### src/rtl/sdr_mon_pkg.sv
// Shared types for the SDRAM bank monitor: bank states, decoded bus commands,
// violation codes and the command decoder.
package sdr_mon_pkg;

  localparam int TMR_W = 8;

  typedef enum logic [1:0] {
    IDLE    = 2'd0,
    OPENING = 2'd1,
    ACTIVE  = 2'd2,
    CLOSING = 2'd3
  } bank_st_e;

  localparam logic [1:0] S_IDLE    = IDLE;
  localparam logic [1:0] S_OPENING = OPENING;
  localparam logic [1:0] S_ACTIVE  = ACTIVE;
  localparam logic [1:0] S_CLOSING = CLOSING;

  typedef enum logic [3:0] {
    CMD_DESEL, CMD_NOP, CMD_ACT, CMD_RD, CMD_WR,
    CMD_BST, CMD_PRE, CMD_REF, CMD_LMR
  } sdr_cmd_e;

  typedef enum logic [2:0] {
    V_NONE     = 3'd0,
    V_ACT_OPEN = 3'd1,
    V_TRCD     = 3'd2,
    V_CLOSED   = 3'd3,
    V_TRAS     = 3'd4,
    V_TRP      = 3'd5,
    V_REF_OPEN = 3'd6,
    V_TRFC     = 3'd7
  } viol_e;

  function automatic sdr_cmd_e decode_cmd(input logic cs_n, input logic ras_n,
                                          input logic cas_n, input logic we_n);
    sdr_cmd_e c;
    c = CMD_NOP;
    if (cs_n) c = CMD_DESEL;
    else begin
      case ({ras_n, cas_n, we_n})
        3'b111:  c = CMD_NOP;
        3'b011:  c = CMD_ACT;
        3'b101:  c = CMD_RD;
        3'b100:  c = CMD_WR;
        3'b110:  c = CMD_BST;
        3'b010:  c = CMD_PRE;
        3'b001:  c = CMD_REF;
        default: c = CMD_LMR;
      endcase
    end
    return c;
  endfunction

endpackage

### src/rtl/sdr_bank_monitor_if.sv
// Ram-side SDRAM command bus as seen by the monitor.
interface sdr_bank_monitor_if #(
  parameter int BA_W = 2,
  parameter int AW   = 13
);
  // No valid/ready: every sdram_clk edge with sdr_cke=1 samples exactly one
  // command ({cs_n,ras_n,cas_n,we_n}, sdr_ba, sdr_addr); the monitor never back-pressures.
  logic            sdr_cke;
  logic            sdr_cs_n;
  logic            sdr_ras_n;
  logic            sdr_cas_n;
  logic            sdr_we_n;
  logic [BA_W-1:0] sdr_ba;
  logic [AW-1:0]   sdr_addr;

  modport master (output sdr_cke, sdr_cs_n, sdr_ras_n, sdr_cas_n, sdr_we_n, sdr_ba, sdr_addr);
  modport slave  (input  sdr_cke, sdr_cs_n, sdr_ras_n, sdr_cas_n, sdr_we_n, sdr_ba, sdr_addr);
endinterface

### src/rtl/sdr_mon_bank.sv
// One bank's tracker: state FSM, tRCD/tRAS/tRP timers, open row, and the
// per-bank violation bits (bit k = violation code k+1).
module sdr_mon_bank
  import sdr_mon_pkg::*;
#(
  parameter int AW    = 13,
  parameter int T_RCD = 3,
  parameter int T_RP  = 3,
  parameter int T_RAS = 6
) (
  input  logic          clk,
  input  logic          rst_n,
  input  logic          cmd_en,
  input  sdr_cmd_e      cmd,
  input  logic          sel,
  input  logic          a10,
  input  logic [AW-1:0] addr,
  output logic [1:0]    st,
  output logic [AW-1:0] row,
  output logic [5:0]    viol
);

  localparam logic [TMR_W-1:0] RCD_LD = TMR_W'(T_RCD - 1);
  localparam logic [TMR_W-1:0] RAS_LD = TMR_W'(T_RAS - 1);
  localparam logic [TMR_W-1:0] RP_LD  = TMR_W'(T_RP - 1);

  logic [1:0]       st_q, st_d, eff;
  logic [TMR_W-1:0] rcd_q, rcd_d, ras_q, ras_d, rp_q, rp_d;
  logic [AW-1:0]    row_q, row_d;

  always_comb begin
    // An expired OPENING/CLOSING timer already counts as the next state this edge.
    eff = st_q;
    if (st_q == S_OPENING && rcd_q == '0) eff = S_ACTIVE;
    if (st_q == S_CLOSING && rp_q == '0)  eff = S_IDLE;
    st_d  = eff;
    rcd_d = (rcd_q != '0) ? rcd_q - TMR_W'(1) : '0;
    ras_d = (ras_q != '0) ? ras_q - TMR_W'(1) : '0;
    rp_d  = (rp_q  != '0) ? rp_q  - TMR_W'(1) : '0;
    row_d = row_q;
    viol  = '0;
    if (cmd_en) begin
      case (cmd)
        CMD_ACT: if (sel) begin
          if (eff == S_OPENING || eff == S_ACTIVE) viol[0] = 1'b1;
          if (eff == S_CLOSING) viol[4] = 1'b1;
          st_d  = S_OPENING;
          rcd_d = RCD_LD;
          ras_d = RAS_LD;
          row_d = addr;
        end
        CMD_RD, CMD_WR: if (sel) begin
          if (eff == S_IDLE || eff == S_CLOSING) viol[2] = 1'b1;
          else begin
            if (eff == S_OPENING) viol[1] = 1'b1;
            if (a10) begin
              st_d = S_CLOSING;
              rp_d = RP_LD;
            end
          end
        end
        CMD_BST: if (sel && (eff == S_IDLE || eff == S_CLOSING)) viol[2] = 1'b1;
        CMD_PRE: if ((sel || a10) && (eff == S_OPENING || eff == S_ACTIVE)) begin
          if (ras_q != '0) viol[3] = 1'b1;
          st_d = S_CLOSING;
          rp_d = RP_LD;
        end
        CMD_REF, CMD_LMR: if (eff != S_IDLE) viol[5] = 1'b1;
        default: ;
      endcase
    end
  end

  always_ff @(posedge clk or negedge rst_n) begin
    if (!rst_n) begin
      st_q  <= S_IDLE;
      rcd_q <= '0;
      ras_q <= '0;
      rp_q  <= '0;
      row_q <= '0;
    end else begin
      st_q  <= st_d;
      rcd_q <= rcd_d;
      ras_q <= ras_d;
      rp_q  <= rp_d;
      row_q <= row_d;
    end
  end

  assign st  = st_q;
  assign row = row_q;

endmodule

### src/rtl/sdr_bank_monitor.sv
// Passive SDRAM command-bus monitor: per-bank trackers, global tRFC timer and
// violation report register. Define SDR_MON_ERRCNT_EN to add the err_cnt output.
module sdr_bank_monitor
  import sdr_mon_pkg::*;
#(
  parameter int NUM_BANKS = 4,
  parameter int AW        = 13,
  parameter int T_RCD     = 3,
  parameter int T_RP      = 3,
  parameter int T_RAS     = 6,
  parameter int T_RFC     = 8,
  localparam int BA_W     = $clog2(NUM_BANKS)
) (
  input  logic                    sdram_clk,
  input  logic                    sdram_resetn,
  sdr_bank_monitor_if.slave       bus,
  input  logic                    viol_clr,
  output logic [NUM_BANKS*2-1:0]  bank_st,
  output logic [NUM_BANKS*AW-1:0] open_row,
  output logic                    viol_valid,
  output logic [2:0]              viol_code,
  output logic [BA_W-1:0]         viol_bank,
  output logic [NUM_BANKS-1:0]    viol_sticky
`ifdef SDR_MON_ERRCNT_EN
  ,
  output logic [15:0]             err_cnt
`endif
);

  sdr_cmd_e         cmd;
  logic             cmd_en;
  logic [5:0]       bviol [NUM_BANKS];
  logic [TMR_W-1:0] rfc_q;
  logic             trfc;
  viol_e            code_d;
  logic [BA_W-1:0]  bank_d;
  logic [NUM_BANKS-1:0] hit_mask;
  logic             any_viol;

  assign cmd    = decode_cmd(bus.sdr_cs_n, bus.sdr_ras_n, bus.sdr_cas_n, bus.sdr_we_n);
  assign cmd_en = bus.sdr_cke;

  for (genvar gi = 0; gi < NUM_BANKS; gi++) begin : g_bank
    sdr_mon_bank #(.AW(AW), .T_RCD(T_RCD), .T_RP(T_RP), .T_RAS(T_RAS)) u_bank (
      .clk    (sdram_clk),
      .rst_n  (sdram_resetn),
      .cmd_en (cmd_en),
      .cmd    (cmd),
      .sel    (bus.sdr_ba == BA_W'(gi)),
      .a10    (bus.sdr_addr[10]),
      .addr   (bus.sdr_addr),
      .st     (bank_st[2*gi +: 2]),
      .row    (open_row[AW*gi +: AW]),
      .viol   (bviol[gi])
    );
  end

  always_ff @(posedge sdram_clk or negedge sdram_resetn) begin
    if (!sdram_resetn)                 rfc_q <= '0;
    else if (cmd_en && cmd == CMD_REF) rfc_q <= TMR_W'(T_RFC - 1);
    else if (rfc_q != '0)              rfc_q <= rfc_q - TMR_W'(1);
  end

  assign trfc = cmd_en && (rfc_q != '0) && (cmd != CMD_NOP) && (cmd != CMD_DESEL);

  // TRFC outranks everything and is attributed to the addressed bank; otherwise
  // the highest per-bank code wins and the lowest bank carrying it is reported.
  always_comb begin
    code_d   = V_NONE;
    bank_d   = '0;
    hit_mask = '0;
    for (int b = 0; b < NUM_BANKS; b++) hit_mask[b] = |bviol[b];
    if (trfc) begin
      code_d   = V_TRFC;
      bank_d   = bus.sdr_ba;
      hit_mask = hit_mask | (NUM_BANKS'(1) << bus.sdr_ba);
    end else begin
      for (int c = 5; c >= 0; c--) begin
        if (code_d == V_NONE) begin
          for (int b = NUM_BANKS - 1; b >= 0; b--) begin
            if (bviol[b][c]) begin
              code_d = viol_e'(3'(c + 1));
              bank_d = BA_W'(b);
            end
          end
        end
      end
    end
  end

  assign any_viol = (code_d != V_NONE);

  always_ff @(posedge sdram_clk or negedge sdram_resetn) begin
    if (!sdram_resetn) begin
      viol_valid  <= 1'b0;
      viol_code   <= V_NONE;
      viol_bank   <= '0;
      viol_sticky <= '0;
    end else begin
      viol_valid  <= any_viol;
      if (any_viol) begin
        viol_code <= code_d;
        viol_bank <= bank_d;
      end
      viol_sticky <= (viol_clr ? '0 : viol_sticky) | hit_mask;
    end
  end

`ifdef SDR_MON_ERRCNT_EN
  always_ff @(posedge sdram_clk or negedge sdram_resetn) begin
    if (!sdram_resetn)                         err_cnt <= '0;
    else if (viol_clr)                         err_cnt <= any_viol ? 16'd1 : 16'd0;
    else if (any_viol && err_cnt != 16'hFFFF)  err_cnt <= err_cnt + 16'd1;
  end
`endif

endmodule
### src/flat_wrapper.sv
// flat-port wrapper written by rule: the top's interface ports become plain ports
module sdr_bank_monitor_flat import sdr_mon_pkg::*;
#(
  parameter int NUM_BANKS = 4,
  parameter int AW        = 13,
  parameter int T_RCD     = 3,
  parameter int T_RP      = 3,
  parameter int T_RAS     = 6,
  parameter int T_RFC     = 8,
  localparam int BA_W     = $clog2(NUM_BANKS)
)
  (sdram_clk, sdram_resetn, viol_clr, bank_st, open_row, viol_valid, viol_code, viol_bank, viol_sticky, bus_sdr_cke, bus_sdr_cs_n, bus_sdr_ras_n, bus_sdr_cas_n, bus_sdr_we_n, bus_sdr_ba, bus_sdr_addr);
  sdr_bank_monitor_if #(.AW(AW)) bus_i ();
  input  logic sdram_clk;
  input  logic sdram_resetn;
  input  logic viol_clr;
  output logic [NUM_BANKS*2-1:0] bank_st;
  output logic [NUM_BANKS*AW-1:0] open_row;
  output logic viol_valid;
  output logic [2:0] viol_code;
  output logic [BA_W-1:0] viol_bank;
  output logic [NUM_BANKS-1:0] viol_sticky;
  input wire logic [$bits(bus_i.sdr_cke)-1:0] bus_sdr_cke;
  input wire logic [$bits(bus_i.sdr_cs_n)-1:0] bus_sdr_cs_n;
  input wire logic [$bits(bus_i.sdr_ras_n)-1:0] bus_sdr_ras_n;
  input wire logic [$bits(bus_i.sdr_cas_n)-1:0] bus_sdr_cas_n;
  input wire logic [$bits(bus_i.sdr_we_n)-1:0] bus_sdr_we_n;
  input wire logic [$bits(bus_i.sdr_ba)-1:0] bus_sdr_ba;
  input wire logic [$bits(bus_i.sdr_addr)-1:0] bus_sdr_addr;
  assign bus_i.sdr_cke = bus_sdr_cke;
  assign bus_i.sdr_cs_n = bus_sdr_cs_n;
  assign bus_i.sdr_ras_n = bus_sdr_ras_n;
  assign bus_i.sdr_cas_n = bus_sdr_cas_n;
  assign bus_i.sdr_we_n = bus_sdr_we_n;
  assign bus_i.sdr_ba = bus_sdr_ba;
  assign bus_i.sdr_addr = bus_sdr_addr;
  sdr_bank_monitor #(.NUM_BANKS(NUM_BANKS), .AW(AW), .T_RCD(T_RCD), .T_RP(T_RP), .T_RAS(T_RAS), .T_RFC(T_RFC)) u_core (.sdram_clk(sdram_clk), .sdram_resetn(sdram_resetn), .bus(bus_i), .viol_clr(viol_clr), .bank_st(bank_st), .open_row(open_row), .viol_valid(viol_valid), .viol_code(viol_code), .viol_bank(viol_bank), .viol_sticky(viol_sticky));
endmodule
### config.mk
export PLATFORM = asap7
export DESIGN_NAME = sdr_bank_monitor_flat
export DESIGN_NICKNAME = d
export VERILOG_FILES = /design/src/rtl/sdr_mon_pkg.sv /design/src/rtl/sdr_bank_monitor_if.sv /design/src/rtl/sdr_mon_bank.sv /design/src/rtl/sdr_bank_monitor.sv /design/src/flat_wrapper.sv
export SDC_FILE = /design/constraint.sdc
export NUM_CORES = 1
export LEC_CHECK = 0
export ABC_AREA = 1
export BUFFER_PORTS_ARGS = -buffer_cell BUFx4_ASAP7_75t_R
export CAP_MARGIN = 25
export CORE_MARGIN = 0.5
export CORE_UTILIZATION = 65
export CORNER = BC
export DETAILED_ROUTE_END_ITERATION = 16
export GPL_TIMING_DRIVEN = 0
export HOLD_SLACK_MARGIN = 6.0
export PLACE_DENSITY = 0.87
export RECOVER_POWER = 25
export SLEW_MARGIN = 30
export SYNTH_ARGS = -nofsm -noshare
export SYNTH_HDL_FRONTEND = slang
export SYNTH_SLANG_ARGS = --single-unit
export TNS_END_PERCENT = 100
### constraint.sdc
# times in ps, capacitances in fF
create_clock -name sdram_clk -period 725 [get_ports sdram_clk]
set_input_delay 72.5 -clock sdram_clk [delete_from_list [all_inputs] [get_ports sdram_clk]]
set_output_delay 72.5 -clock sdram_clk [all_outputs]
set_load 3 [all_outputs]
==> results.json, run 1 <==
{
  "status": "complete, no violations",
  "area_growth_pct": 19.4,
  "worst_slew_pin_slew_ps": 241,
  "hold_buffers": 0,
  "finalWirelength_mm": 2.57,
  "dp_hpwl_mm": 1.91,
  "grt_pass1_vias": 8624,
  "dr_wl_m3_mm": 1.35,
  "cts_tree": "done",
  "post_cts.repair.setup_buffers": 0,
  "placement_rows": 53,
  "postRouteAntennaNets": 0,
  "vdd_ir_drop_max_mv": 3.06,
  "die-area_um2": 241,
  "vias": 9245,
  "power_density_nw_per_um2": 10200,
  "htree_levels": 4,
  "max_freq_ghz": 3.73,
  "fin_skew_ps": 4.80,
  "coreArea_um2": 206,
  "clk_latency_ps": 65,
  "cts.sinks": 174,
  "ys_seq_area_frac": 0.482,
  "post_drt_wl_per_cell_um": 1.88,
  "maxSlewHeadroom": 0.247,
  "nets": 1272,
  "cts_root_buffer": "BUFx4",
  "overflow": 0,
  "critPathRequiredTime_ps": 773,
  "hold_path_class": "input port to flop",
  "crit_family": "simple AND/OR/NAND/NOR gates",
  "grtUsageTotal": 0.134,
  "fin_ws_ps": 457,
  "dr.pass1.iters": 4,
  "yosysWarnings": 1,
  "rsz0062_at_grt": "false",
  "netlist_instances": 966,
  "register_area_um2": 66.0,
  "path_cells": "NAND2x2, NOR2x2, NAND2x2, OAI21x1, NAND2x1, OAI21x1, NAND2x1, NOR3x2, NAND3x2, NOR2x2, NAND2x2",
  "ys_top_cells_by_count": "DFFASRHQNx1, INVx1, NOR2x1, AO21x1, AND3x1",
  "start_util": 0.663,
  "clk_pin_slew_worst_paths_ps": 17,
  "min_period_ps": 268,
  "p_leak_nw": 83.3,
  "setup_viol": 0,
  "ys_ff_latch": 174,
  "netlist_area_um2": 137,
  "hold_viol_final": 0,
  "fp.dieH_um": 15.5,
  "drc": 0,
  "ioPinCount": 93,
  "place_worst_setup_slack_ps": 426,
  "yosys-top-cells-area": "DFFASRHQNx1, NOR2x1, AO21x1",
  "yosysTopAreaCell": "DFFASRHQNx1",
  "cts_inserted_buffers": 17,
  "place.gp.congestion": 0.577,
  "cpPeakStageDelay_ps": 51,
  "max_cap_viol_count": 0,
  "start_kind": "flop",
  "hold_ws_ps": 25.5,
  "critPathArrivalTime_ps": 316,
  "synth-main-ff-cell": "DFFASRHQNx1",
  "grt_first_pass_wirelength_mm": 4.16,
  "final_area_um2": 163,
  "clockBufferDepth": 2,
  "cts_resized": 0,
  "layout-drive-gt1-share": 0.245,
  "critPathCaptureType": "flop",
  "num_antenna_cells": 0,
  "path_max_fanout": 6,
  "min_period_over_period": 0.370,
  "crit_slowest_cell": "DFFASRHQNx1",
  "drv_slew": 0,
  "final.setup.tns_ps": 0,
  "die_w_um": 15.5,
  "synth.most_common_cell": "DFFASRHQNx1",
  "nFillCells": 969,
  "wl_m4_um": 331,
  "place_area_um2": 157,
  "yosys.cell_types.count": 37,
  "post-synth-top-area-fraction": 0.482,
  "syn_area_per_cell_um2": 0.142,
  "drt_iter0_drc": 218,
  "finalPower_w": 0.00166,
  "cpMostUsedCell": "NAND2x2",
  "async_flop_share": 1.00,
  "crit_buf_inv": 0,
  "timing.setup.critical_path_class": "flop to flop",
  "multi_input_area_um2": 61.3,
  "routed_via_density": 6.76,
  "m2_length_um": 848,
  "grt_start_max_net_pins": 70,
  "portBuffers": 89
}
## worst register-to-register path: stages, from the launching register on
cell	delay [ps]
DFFASRHQNx1	51
NAND2x2	19
NOR2x2	18
NAND2x2	16
OAI21x1	14
NAND2x1	20
OAI21x1	17
NAND2x1	28
NOR3x2	22
NAND3x2	16
NOR2x2	14
NAND2x2	16
## cell families (layout without fill, tap and decap cells)
family,after synthesis,after routing,share of synthesized area
xor gates and xnor gates,35,35,0.0410
other,1,174,0.000320
DFF,174,174,0.482
and+or+nand+nor,359,359,0.252
AOI/OAI and AO/OA,204,204,0.154
buffers and inverters,193,315,0.0700
## routing by layer
| layer | track usage | part of all wire |
|---|---|---|
| M2 | 0.305 | 0.33 |
| M3 | 0.280 | 0.52 |
| M4 | 0.0463 | 0.13 |
| M5 | 0.0248 | 0.018 |
| M6 | 0 | 0 |
| M7 | 0 | 0 |
## flip-flops by register name (all words and copies together) (netlist names)
name / flops
u_core.viol_valid: 1
u_core.viol_sticky: 4
u_core.g_bank.u_bank.ras_q: 32
u_core.g_bank.u_bank.st: 8
u_core.g_bank.u_bank.rcd_q: 32
u_core.viol_bank: 2
u_core.viol_code: 3
u_core.g_bank.u_bank.rp_q: 32
u_core.rfc_q: 8
u_core.g_bank.u_bank.row: 52
## stage by stage
stage,utilization,instances
detailed placement,0.762,1336
finish,0.792,1367
global route,0.792,1367
CTS,0.794,1367
floorplan,-,1139
global placement,0.759,1334
## cell usage in the layout, fill, tap and decap left out, types with 4 or more instances in the layout
cell type	synthesis	routed
AND4x1	5	5
OR2x2	6	6
NOR2x1	134	134
XOR2x2	15	15
NAND2x1	56	56
OR5x1	4	4
BUFx4	0	89
OAI21x1	25	25
NAND2x2	6	6
AND2x2	55	55
AOI21x1	37	37
AO221x1	5	5
BUFx10	0	16
TIEHIx1	1	174
OR4x1	6	6
OA21x2	39	39
INVx5	1	5
NOR3x1	5	5
INVx1	163	163
INVx2	6	6
BUFx2	19	22
NAND3x1	10	10
AND3x1	59	59
AO21x1	86	86
NOR2x2	8	8
XNOR2x2	20	20
DFFASRHQNx1	174	174
OAI22x1	4	4
CKINVDCx6p67	0	5
## where the power goes
| group | switching (W) | total (W) | internal, W |
|---|---|---|---|
| combinational | 0.000335 | 0.000714 | 0.000379 |
| sequential | 0.000124 | 0.000640 | 0.000516 |
| clock | 0.000162 | 0.000311 | 0.000149 |
## cell type report
cell class,instances,area share
inverters,170,0.0464
tie cells,174,0.0466
clock buffers,17,0.0206
well taps,106,0.0189
flip-flops and latches,174,0.404
repair buffers,91,0.0563
clock inverters,14,0.0201
plain buffers,23,0.0122
multi-input cells,598,0.375
## path summary, 6_finish.rpt
kind | from | end | slack (ps) | depth (start not counted)
max | u_core.g_bank[3].u_bank.rp_q[0]$_DFF_PN0_ | u_core.viol_valid$_DFF_PN0_ | 457 | 11
min | bus_sdr_addr[3] | u_core.g_bank[0].u_bank.row[3]$_DFFE_PN0P_ | 26 | 2
max reg2reg | u_core.g_bank[3].u_bank.rp_q[0]$_DFF_PN0_ | u_core.viol_valid$_DFF_PN0_ | 457 | 11
min reg2reg | u_core.viol_code[0]$_DFFE_PN0P_ | u_core.viol_code[0]$_DFFE_PN0P_ | 38 | 1
max in group asynchronous | sdram_resetn | u_core.g_bank[0].u_bank.rp_q[5]$_DFF_PN0_ | 528 | 2
min in group asynchronous | sdram_resetn | u_core.g_bank[3].u_bank.ras_q[1]$_DFF_PN0_ | 27 | 1
No activity file was read; power rests on OpenSTA's default activity.
==> run 2: changes to the inputs <==
--- a/config.mk
+++ b/config.mk
@@ -5,16 +5,16 @@
 export SDC_FILE = /design/constraint.sdc
 export NUM_CORES = 1
 export LEC_CHECK = 0
-export ABC_AREA = 1
+export ABC_AREA = 0
 export BUFFER_PORTS_ARGS = -buffer_cell BUFx4_ASAP7_75t_R
 export CAP_MARGIN = 25
 export CORE_MARGIN = 0.5
-export CORE_UTILIZATION = 65
+export CORE_UTILIZATION = 60
 export CORNER = BC
 export DETAILED_ROUTE_END_ITERATION = 16
 export GPL_TIMING_DRIVEN = 0
 export HOLD_SLACK_MARGIN = 6.0
-export PLACE_DENSITY = 0.87
+export PLACE_DENSITY = 0.81
 export RECOVER_POWER = 25
 export SLEW_MARGIN = 30
 export SYNTH_ARGS = -nofsm -noshare
==> constraint.sdc (replaced) <==
# times in ps, capacitances in fF
create_clock -name sdram_clk -period 270 [get_ports sdram_clk]
set_input_delay 27 -clock sdram_clk [delete_from_list [all_inputs] [get_ports sdram_clk]]
set_output_delay 27 -clock sdram_clk [all_outputs]
set_load 3 [all_outputs]
==> run 2 against run 1 <==
Net effect: routed wire length is 2.6% higher; setup slack worse by 450 ps; via count grew 1.7%; clock-buffer cell count unchanged; cell count is 4.4% lower; critical path type unchanged.
==> results.json, run 2 <==
{
  "ys_seq_area_frac": 0.504,
  "min_period_over_period": 0.959,
  "die-area_um2": 249,
  "final.setup.tns_ps": 0,
  "dr.pass1.iters": 4,
  "nets": 1209,
  "min-delay-start": "bus_sdr_addr[6]",
  "critPathCaptureType": "flop",
  "postRouteAntennaNets": 0,
  "dp_hpwl_mm": 1.93,
  "num_antenna_cells": 0,
  "vias": 9399,
  "clk_latency_ps": 65,
  "largest_reg_flops": 52,
  "max_cap_viol_count": 0,
  "cts_resized": 0,
  "post_drt_wl_per_cell_um": 2.02,
  "fp.dieH_um": 15.8,
  "clk_pin_slew_worst_paths_ps": 16,
  "timing.setup.critical_path_class": "flop to flop",
  "async_flop_share": 1.00,
  "drt_iter0_drc": 271,
  "yosysWarnings": 1,
  "clockBufferDepth": 2,
  "yosysTopAreaCell": "DFFASRHQNx1",
  "final_cell_mix": "DFFASRHQNx1, TIEHIx1, INVx1",
  "cts_root_buffer": "BUFx4",
  "cts_tree": "done",
  "place.gp.congestion": 0.602,
  "netlist_instances": 876,
  "ys_top_cells_by_count": "DFFASRHQNx1, INVx1, AND2x2, AO21x1, OA21x2",
  "grt_start_max_net_pins": 67,
  "critPathRequiredTime_ps": 319,
  "ioPinCount": 93,
  "start_kind": "flop",
  "hold_path_end": "u_core.g_bank[3].u_bank.row[6]$_DFFE_PN0P_",
  "max_freq_ghz": 3.86,
  "grt_pass1_vias": 8613,
  "hold_path_class": "input port to flop",
  "cts_inserted_buffers": 17,
  "power_density_nw_per_um2": 26100,
  "yosys-top-cells-area": "DFFASRHQNx1, AND2x2, AO21x1",
  "reg2reg_slack_ps": 11,
  "maxSlewHeadroom": 0.227,
  "layout-drive-gt1-share": 0.343,
  "coreArea_um2": 214,
  "vdd_ir_drop_max_mv": 10.6,
  "start_util": 0.611,
  "die_w_um": 15.8,
  "placement_rows": 54,
  "overflow": 0,
  "grt_first_pass_wirelength_mm": 4.19,
  "rsz0062_at_grt": "false",
  "syn_area_per_cell_um2": 0.149,
  "min_period_ps": 259,
  "ys_ff_latch": 174,
  "drc": 0,
  "grtUsageTotal": 0.132,
  "portBuffers": 90,
  "r2r-start": "u_core.rfc_q[4]$_DFFE_PN0P_",
  "synth.most_common_cell": "DFFASRHQNx1",
  "finalWirelength_mm": 2.64,
  "drv_slew": 0,
  "critPathArrivalTime_ps": 308,
  "path_max_fanout": 9,
  "area_growth_pct": 22.1,
  "reg2reg_depth": 7,
  "status": "complete, no violations",
  "fin_skew_ps": 5.46,
  "netlist_area_um2": 131,
  "hold_ws_ps": 7.04,
  "nFillCells": 1090,
  "hold_viol_final": 0,
  "r2r_end": "u_core.viol_bank[1]$_DFFE_PN0P_",
  "htree_levels": 4,
  "finalPower_w": 0.00418,
  "cts.sinks": 174,
  "utilization": 0.746,
  "p_leak_nw": 83.0,
  "place_area_um2": 151,
  "synth-main-ff-cell": "DFFASRHQNx1",
  "post-synth-top-area-fraction": 0.504,
  "routed_via_density": 7.19,
  "final_area_um2": 160,
  "worst_slew_pin_slew_ps": 247,
  "yosys.cell_types.count": 41,
  "hold_depth": 4,
  "setup_viol": 0
}
## run 2: final cells by class
class	instances	area [um2]	area share
buffer	29	2.26	0.0141
clock buffer	17	3.37	0.0211
clock inverter	15	3.66	0.0229
inverter	97	4.24	0.0265
multi-input combinational	575	58.3	0.365
sequential	174	66.0	0.413
tap	108	3.15	0.0197
tie	174	7.61	0.0476
timing repair buffer	118	11.2	0.0702
## run 2: worst max-delay path: stages (launching register included)
cell	delay [ps]
DFFASRHQNx1	49
AND4x1	27
AND3x4	25
AOI221x1	47
AOI21x1	23
AND4x2	31
AND3x4	23
AO22x2	18
## run 2: per-stage QoR
| stage | setup WS (ps) | std cells |
|---|---|---|
| after floorplan | 40.3 | 1049 |
| after global placement | 17.7 | 1247 |
| after detailed placement | 16.5 | 1249 |
| after CTS | 14.5 | 1304 |
| after global routing | 5.98 | 1307 |
| final | 11.1 | 1307 |
## run 2: logic make-up (layout without fill, tap and decap cells)
group | count (synthesis) | in the layout | synth area share
xor+xnor | 34 | 34 | 0.0418
buf+inv | 126 | 276 | 0.0497
other cells | 1 | 174 | 0.000334
simple gates | 322 | 322 | 0.229
flops | 174 | 174 | 0.504
compound gates | 219 | 219 | 0.175
## run 2: repair_timing
| action | in CTS | in global routing |
|---|---|---|
| endpoints found under the hold margin | 105 | 6 |
| hold buffers | 23 | 3 |
| setup endpoints to repair | 0 | 0 |
| setup buffers | 0 | 0 |
## run 2: worst max path at each step
stage	slack (ps)	from	to
floorplan	40	u_core.rfc_q[0]$_DFFE_PN0P_	u_core.viol_bank[1]$_DFFE_PN0P_
global placement	18	u_core.rfc_q[0]$_DFFE_PN0P_	u_core.viol_bank[1]$_DFFE_PN0P_
detailed placement	17	u_core.rfc_q[0]$_DFFE_PN0P_	u_core.viol_bank[1]$_DFFE_PN0P_
CTS	14	u_core.rfc_q[0]$_DFFE_PN0P_	u_core.viol_bank[1]$_DFFE_PN0P_
global route	6	u_core.rfc_q[4]$_DFFE_PN0P_	u_core.viol_bank[1]$_DFFE_PN0P_
finish	11	u_core.rfc_q[4]$_DFFE_PN0P_	u_core.viol_bank[1]$_DFFE_PN0P_
## run 2: metal layers
layer / track usage / vias up / wire length, um
M3: 0.280 / 690 / 1370
M7: 0 / - / 0
M2: 0.312 / 5167 / 912
M5: 0.0262 / 4 / 81
M4: 0.0262 / 111 / 272
M1: - / 3427 / -
M6: 0 / 0 / 0
## run 2: where the power goes
part           switching [W]  total (W)  internal (W)
combinational       0.000690    0.00163      0.000943
clock               0.000454   0.000860      0.000406
sequential          0.000331    0.00168       0.00135
total                0.00147    0.00418       0.00270
==> run 3: changes to the inputs <==
--- a/config.mk
+++ b/config.mk
@@ -19,5 +19,7 @@
 export SLEW_MARGIN = 30
 export SYNTH_ARGS = -nofsm -noshare
 export SYNTH_HDL_FRONTEND = slang
+export SYNTH_HIERARCHICAL = 1
+export SYNTH_MINIMUM_KEEP_SIZE = 0
 export SYNTH_SLANG_ARGS = --single-unit
 export TNS_END_PERCENT = 100
==> run 3 against run 2 <==
Net effect: the flow now finishes with violations (negative setup slack); register-to-register slack got worse by 51 ps; cell count rose by 13%; clock-buffer cell count rose by 3; worst hold slack improved by 0.77 ps; fmax fell by 17%; non-clock buffer count rose by 90.
==> results.json, run 3 <==
{
  "status": "complete, but fails checks",
  "violations": "negative setup slack",
  "yosysTopAreaCell": "DFFASRHQNx1",
  "async_flop_share": 1.00,
  "final_area_um2": 178,
  "reg2reg_depth": 10,
  "overflow": 0,
  "path_max_fanout": 20,
  "m2_length_mm": 1.02,
  "crit_slowest_cell": "OR4x2",
  "critPathArrivalTime_ps": 364,
  "htree_levels": 4,
  "critPathRequiredTime_ps": 324,
  "dr_wl_m3_mm": 1.59,
  "place_inst": 1333,
  "clockBufferDepth": 2,
  "portBuffers": 92,
  "wl_m4_um": 291,
  "drc": 0,
  "finalWirelength_mm": 2.96,
  "synth_simple_gate_area_frac": 0.255,
  "min_period_over_period": 1.15,
  "max_freq_ghz": 3.22,
  "hold_path_class": "input port to flop",
  "finalNonFillerCells": 1483,
  "p_sw_frac": 0.347,
  "hold_ws_ps": 7.81,
  "ys_ff_latch": 174,
  "place.gp.congestion": 0.581,
  "cts_root_buffer": "BUFx4",
  "min-delay-start": "bus_sdr_addr[1]",
  "power_density_nw_per_um2": 27000,
  "yosys.cell_types.count": 47,
  "p_int_w": 0.00313,
  "grtUsageTotal": 0.132,
  "die-area_um2": 264,
  "grt_first_pass_wirelength_mm": 4.53,
  "coreArea_um2": 229,
  "register_area_um2": 66.0,
  "dp_hpwl_mm": 1.96,
  "setup_viol": 6,
  "syn_area_per_cell_um2": 0.146,
  "dr.pass1.iters": 4,
  "postRouteAntennaNets": 0,
  "endpoint": "u_core/viol_code[2]$_DFFE_PN0P_",
  "grt_pass1_vias": 9381,
  "drv_slew": 0,
  "critPathCaptureType": "flop",
  "synth_xor_xnor_area_share": 0.0391,
  "timing.setup.critical_path_class": "input port to flop",
  "cpPeakStageDelay_ps": 42,
  "cts_inserted_buffers": 17,
  "placement_rows": 56,
  "clk_latency_ps": 64,
  "final.setup.tns_ps": -227,
  "hold_viol_final": 0,
  "p_seq_frac": 0.357,
  "crit_family": "simple AND/OR/NAND/NOR gates",
  "min_period_ps": 311,
  "synth-compound-area-share": 0.176,
  "start_util": 0.608,
  "crit_start": "bus_sdr_cas_n",
  "final_cell_mix": "DFFASRHQNx1, TIEHIx1, INVx1",
  "p_switching_w": 0.00167,
  "yosys-top-cells-area": "DFFASRHQNx1, AND2x2, AND3x1",
  "area_growth_pct": 27.4,
  "die_w_um": 16.2,
  "p_leak_nw": 99.7,
  "fp.dieH_um": 16.2,
  "netlist_area_um2": 139,
  "ys_seq_area_frac": 0.473,
  "finalPower_w": 0.00479,
  "post_drt_wl_per_cell_um": 1.99,
  "clk_pin_slew_worst_paths_ps": 15,
  "nFillCells": 1074,
  "crit_cells": 13,
  "cts.sinks": 174,
  "fin_ws_ps": -40.6,
  "fin_skew_ps": 4.39,
  "nets": 1382,
  "ys_top_cells_by_count": "DFFASRHQNx1, INVx1, AND2x2, AND3x1, AO21x1",
  "reg2reg_slack_ps": -40,
  "cts_tree": "done",
  "netlist_instances": 956,
  "path_cells": "BUFx4, OR4x1, INVx3, INVx1, AND5x1, BUFx2, AND3x1, OR4x2, OR4x2, OR3x1, OA211x2, AND3x1, OR3x1",
  "grt_start_max_net_pins": 63,
  "ioPinCount": 93,
  "vias": 10700,
  "r2r-start": "u_core/g_bank[1].u_bank/ras_q[1]$_DFF_PN0_",
  "routed_via_density": 7.21,
  "maxSlewHeadroom": 0.304,
  "layout-drive-gt1-share": 0.417,
  "synth.most_common_cell": "DFFASRHQNx1",
  "num_antenna_cells": 0,
  "crit_buf_inv": 4,
  "max_cap_viol_count": 0,
  "place_area_um2": 161,
  "worst_slew_pin_slew_ps": 223,
  "synthAdderAreaFrac": 0,
  "p_comb_frac": 0.470,
  "vdd_ir_drop_max_mv": 9.32,
  "rsz0062_at_grt": "true",
  "r2r_end": "u_core/viol_code[2]$_DFFE_PN0P_",
  "synth_comb_area_leader": "simple AND/OR/NAND/NOR gates",
  "post-synth-top-area-fraction": 0.473,
  "multi_input_area_um2": 67.8,
  "drt_iter0_drc": 288,
  "yosysWarnings": 37,
  "start_kind": "input port",
  "synth-main-ff-cell": "DFFASRHQNx1",
  "largest_reg_flops": 52,
  "clkPwrFrac": 0.174
}
[run 3: changes by cell type in the layout (fill, tap and decap cells not counted), moves of 11 or more]
cell,previous run,this run
AO21x2,3,14
INVx1,97,119
AO21x1,86,67
AND4x1,33,16
OA211x2,3,21
OA21x2,72,57
AND3x1,53,67
BUFx3,5,84
AND2x2,96,82
[run 3: cell families after synthesis]
| group | count (synthesis) |
|---|---|
| and+or+nand+nor | 369 |
| DFF | 174 |
| other | 5 |
| xor gates and xnor gates | 34 |
| buffers and inverters | 148 |
| AOI/OAI and AO/OA | 226 |
[run 3: how the worst min path moves through the flow]
| stage | to | slack [ps] | depth (start not counted) |
|---|---|---|---|
| floorplan | u_core/g_bank[0].u_bank/ras_q[0]$_DFF_PN0_ | 10 | 0 |
| global placement | u_core/g_bank[2].u_bank/rcd_q[7]$_DFF_PN0_ | 37 | 1 |
| detailed placement | u_core/g_bank[0].u_bank/ras_q[1]$_DFF_PN0_ | 35 | 1 |
| CTS | u_core/g_bank[0].u_bank/row[9]$_DFFE_PN0P_ | 6 | 4 |
| global route | u_core/viol_sticky[3]$_DFF_PN0_ | 6 | 3 |
| finish | u_core/g_bank[0].u_bank/row[1]$_DFFE_PN0P_ | 8 | 4 |
[run 3: through the flow]
stage	utilization	worst slack, ps
after floorplan	-	-70.2
after global placement	0.697	-129
after detailed placement	0.702	-119
after CTS	0.756	-42.6
after global routing	0.774	-43.3
final	0.774	-40.6
[run 3: final cells by class]
| class | count | share of cell area |
|---|---|---|
| buffer | 23 | 0.0124 |
| timing repair buffer | 214 | 0.110 |
| multi-input combinational | 630 | 0.382 |
| clock inverter | 11 | 0.0103 |
| tap | 112 | 0.0184 |
| clock buffer | 20 | 0.0211 |
| sequential | 174 | 0.371 |
| tie | 174 | 0.0429 |
| inverter | 125 | 0.0325 |
[run 3: what timing repair did]
action                     in CTS  in global routing
pin swaps                      19                 16
gates resized for setup        15                 16
setup buffers                  41                 37
setup endpoints to repair       6                  6
hold buffers                   36                  4
hold endpoints to repair      106                  4
cloned                          0                  1
[run 3: per-layer routing]
layer	global-route usage	share of wire
M3	0.283	0.54
M2	0.313	0.35
M6	0	0
M4	0.0235	0.098
M5	0.0254	0.017
M7	0	0.00068
[run 3: worst reg2reg max path: stages, from the launching register on]
cell         delay, ps
DFFASRHQNx1         50
AND5x2              36
AND2x4              20
NAND3x2             13
AND3x4              28
OR4x2               37
OR4x2               34
OR3x1               21
OA211x2             32
AND3x1              15
OR3x1               20
[run 3: power groups by stage]
stage | combinational, W | clock [W] | sequential, W
2_1_floorplan | 0.00151 | 0 | 0.00176
4_1_cts | 0.00210 | 0.000834 | 0.00171
5_1_grt | 0.00233 | 0.000865 | 0.00173
6_report | 0.00225 | 0.000832 | 0.00171
3_5_place_dp | 0.00185 | 0 | 0.00180
3_3_place_gp | 0.00182 | 0 | 0.00179
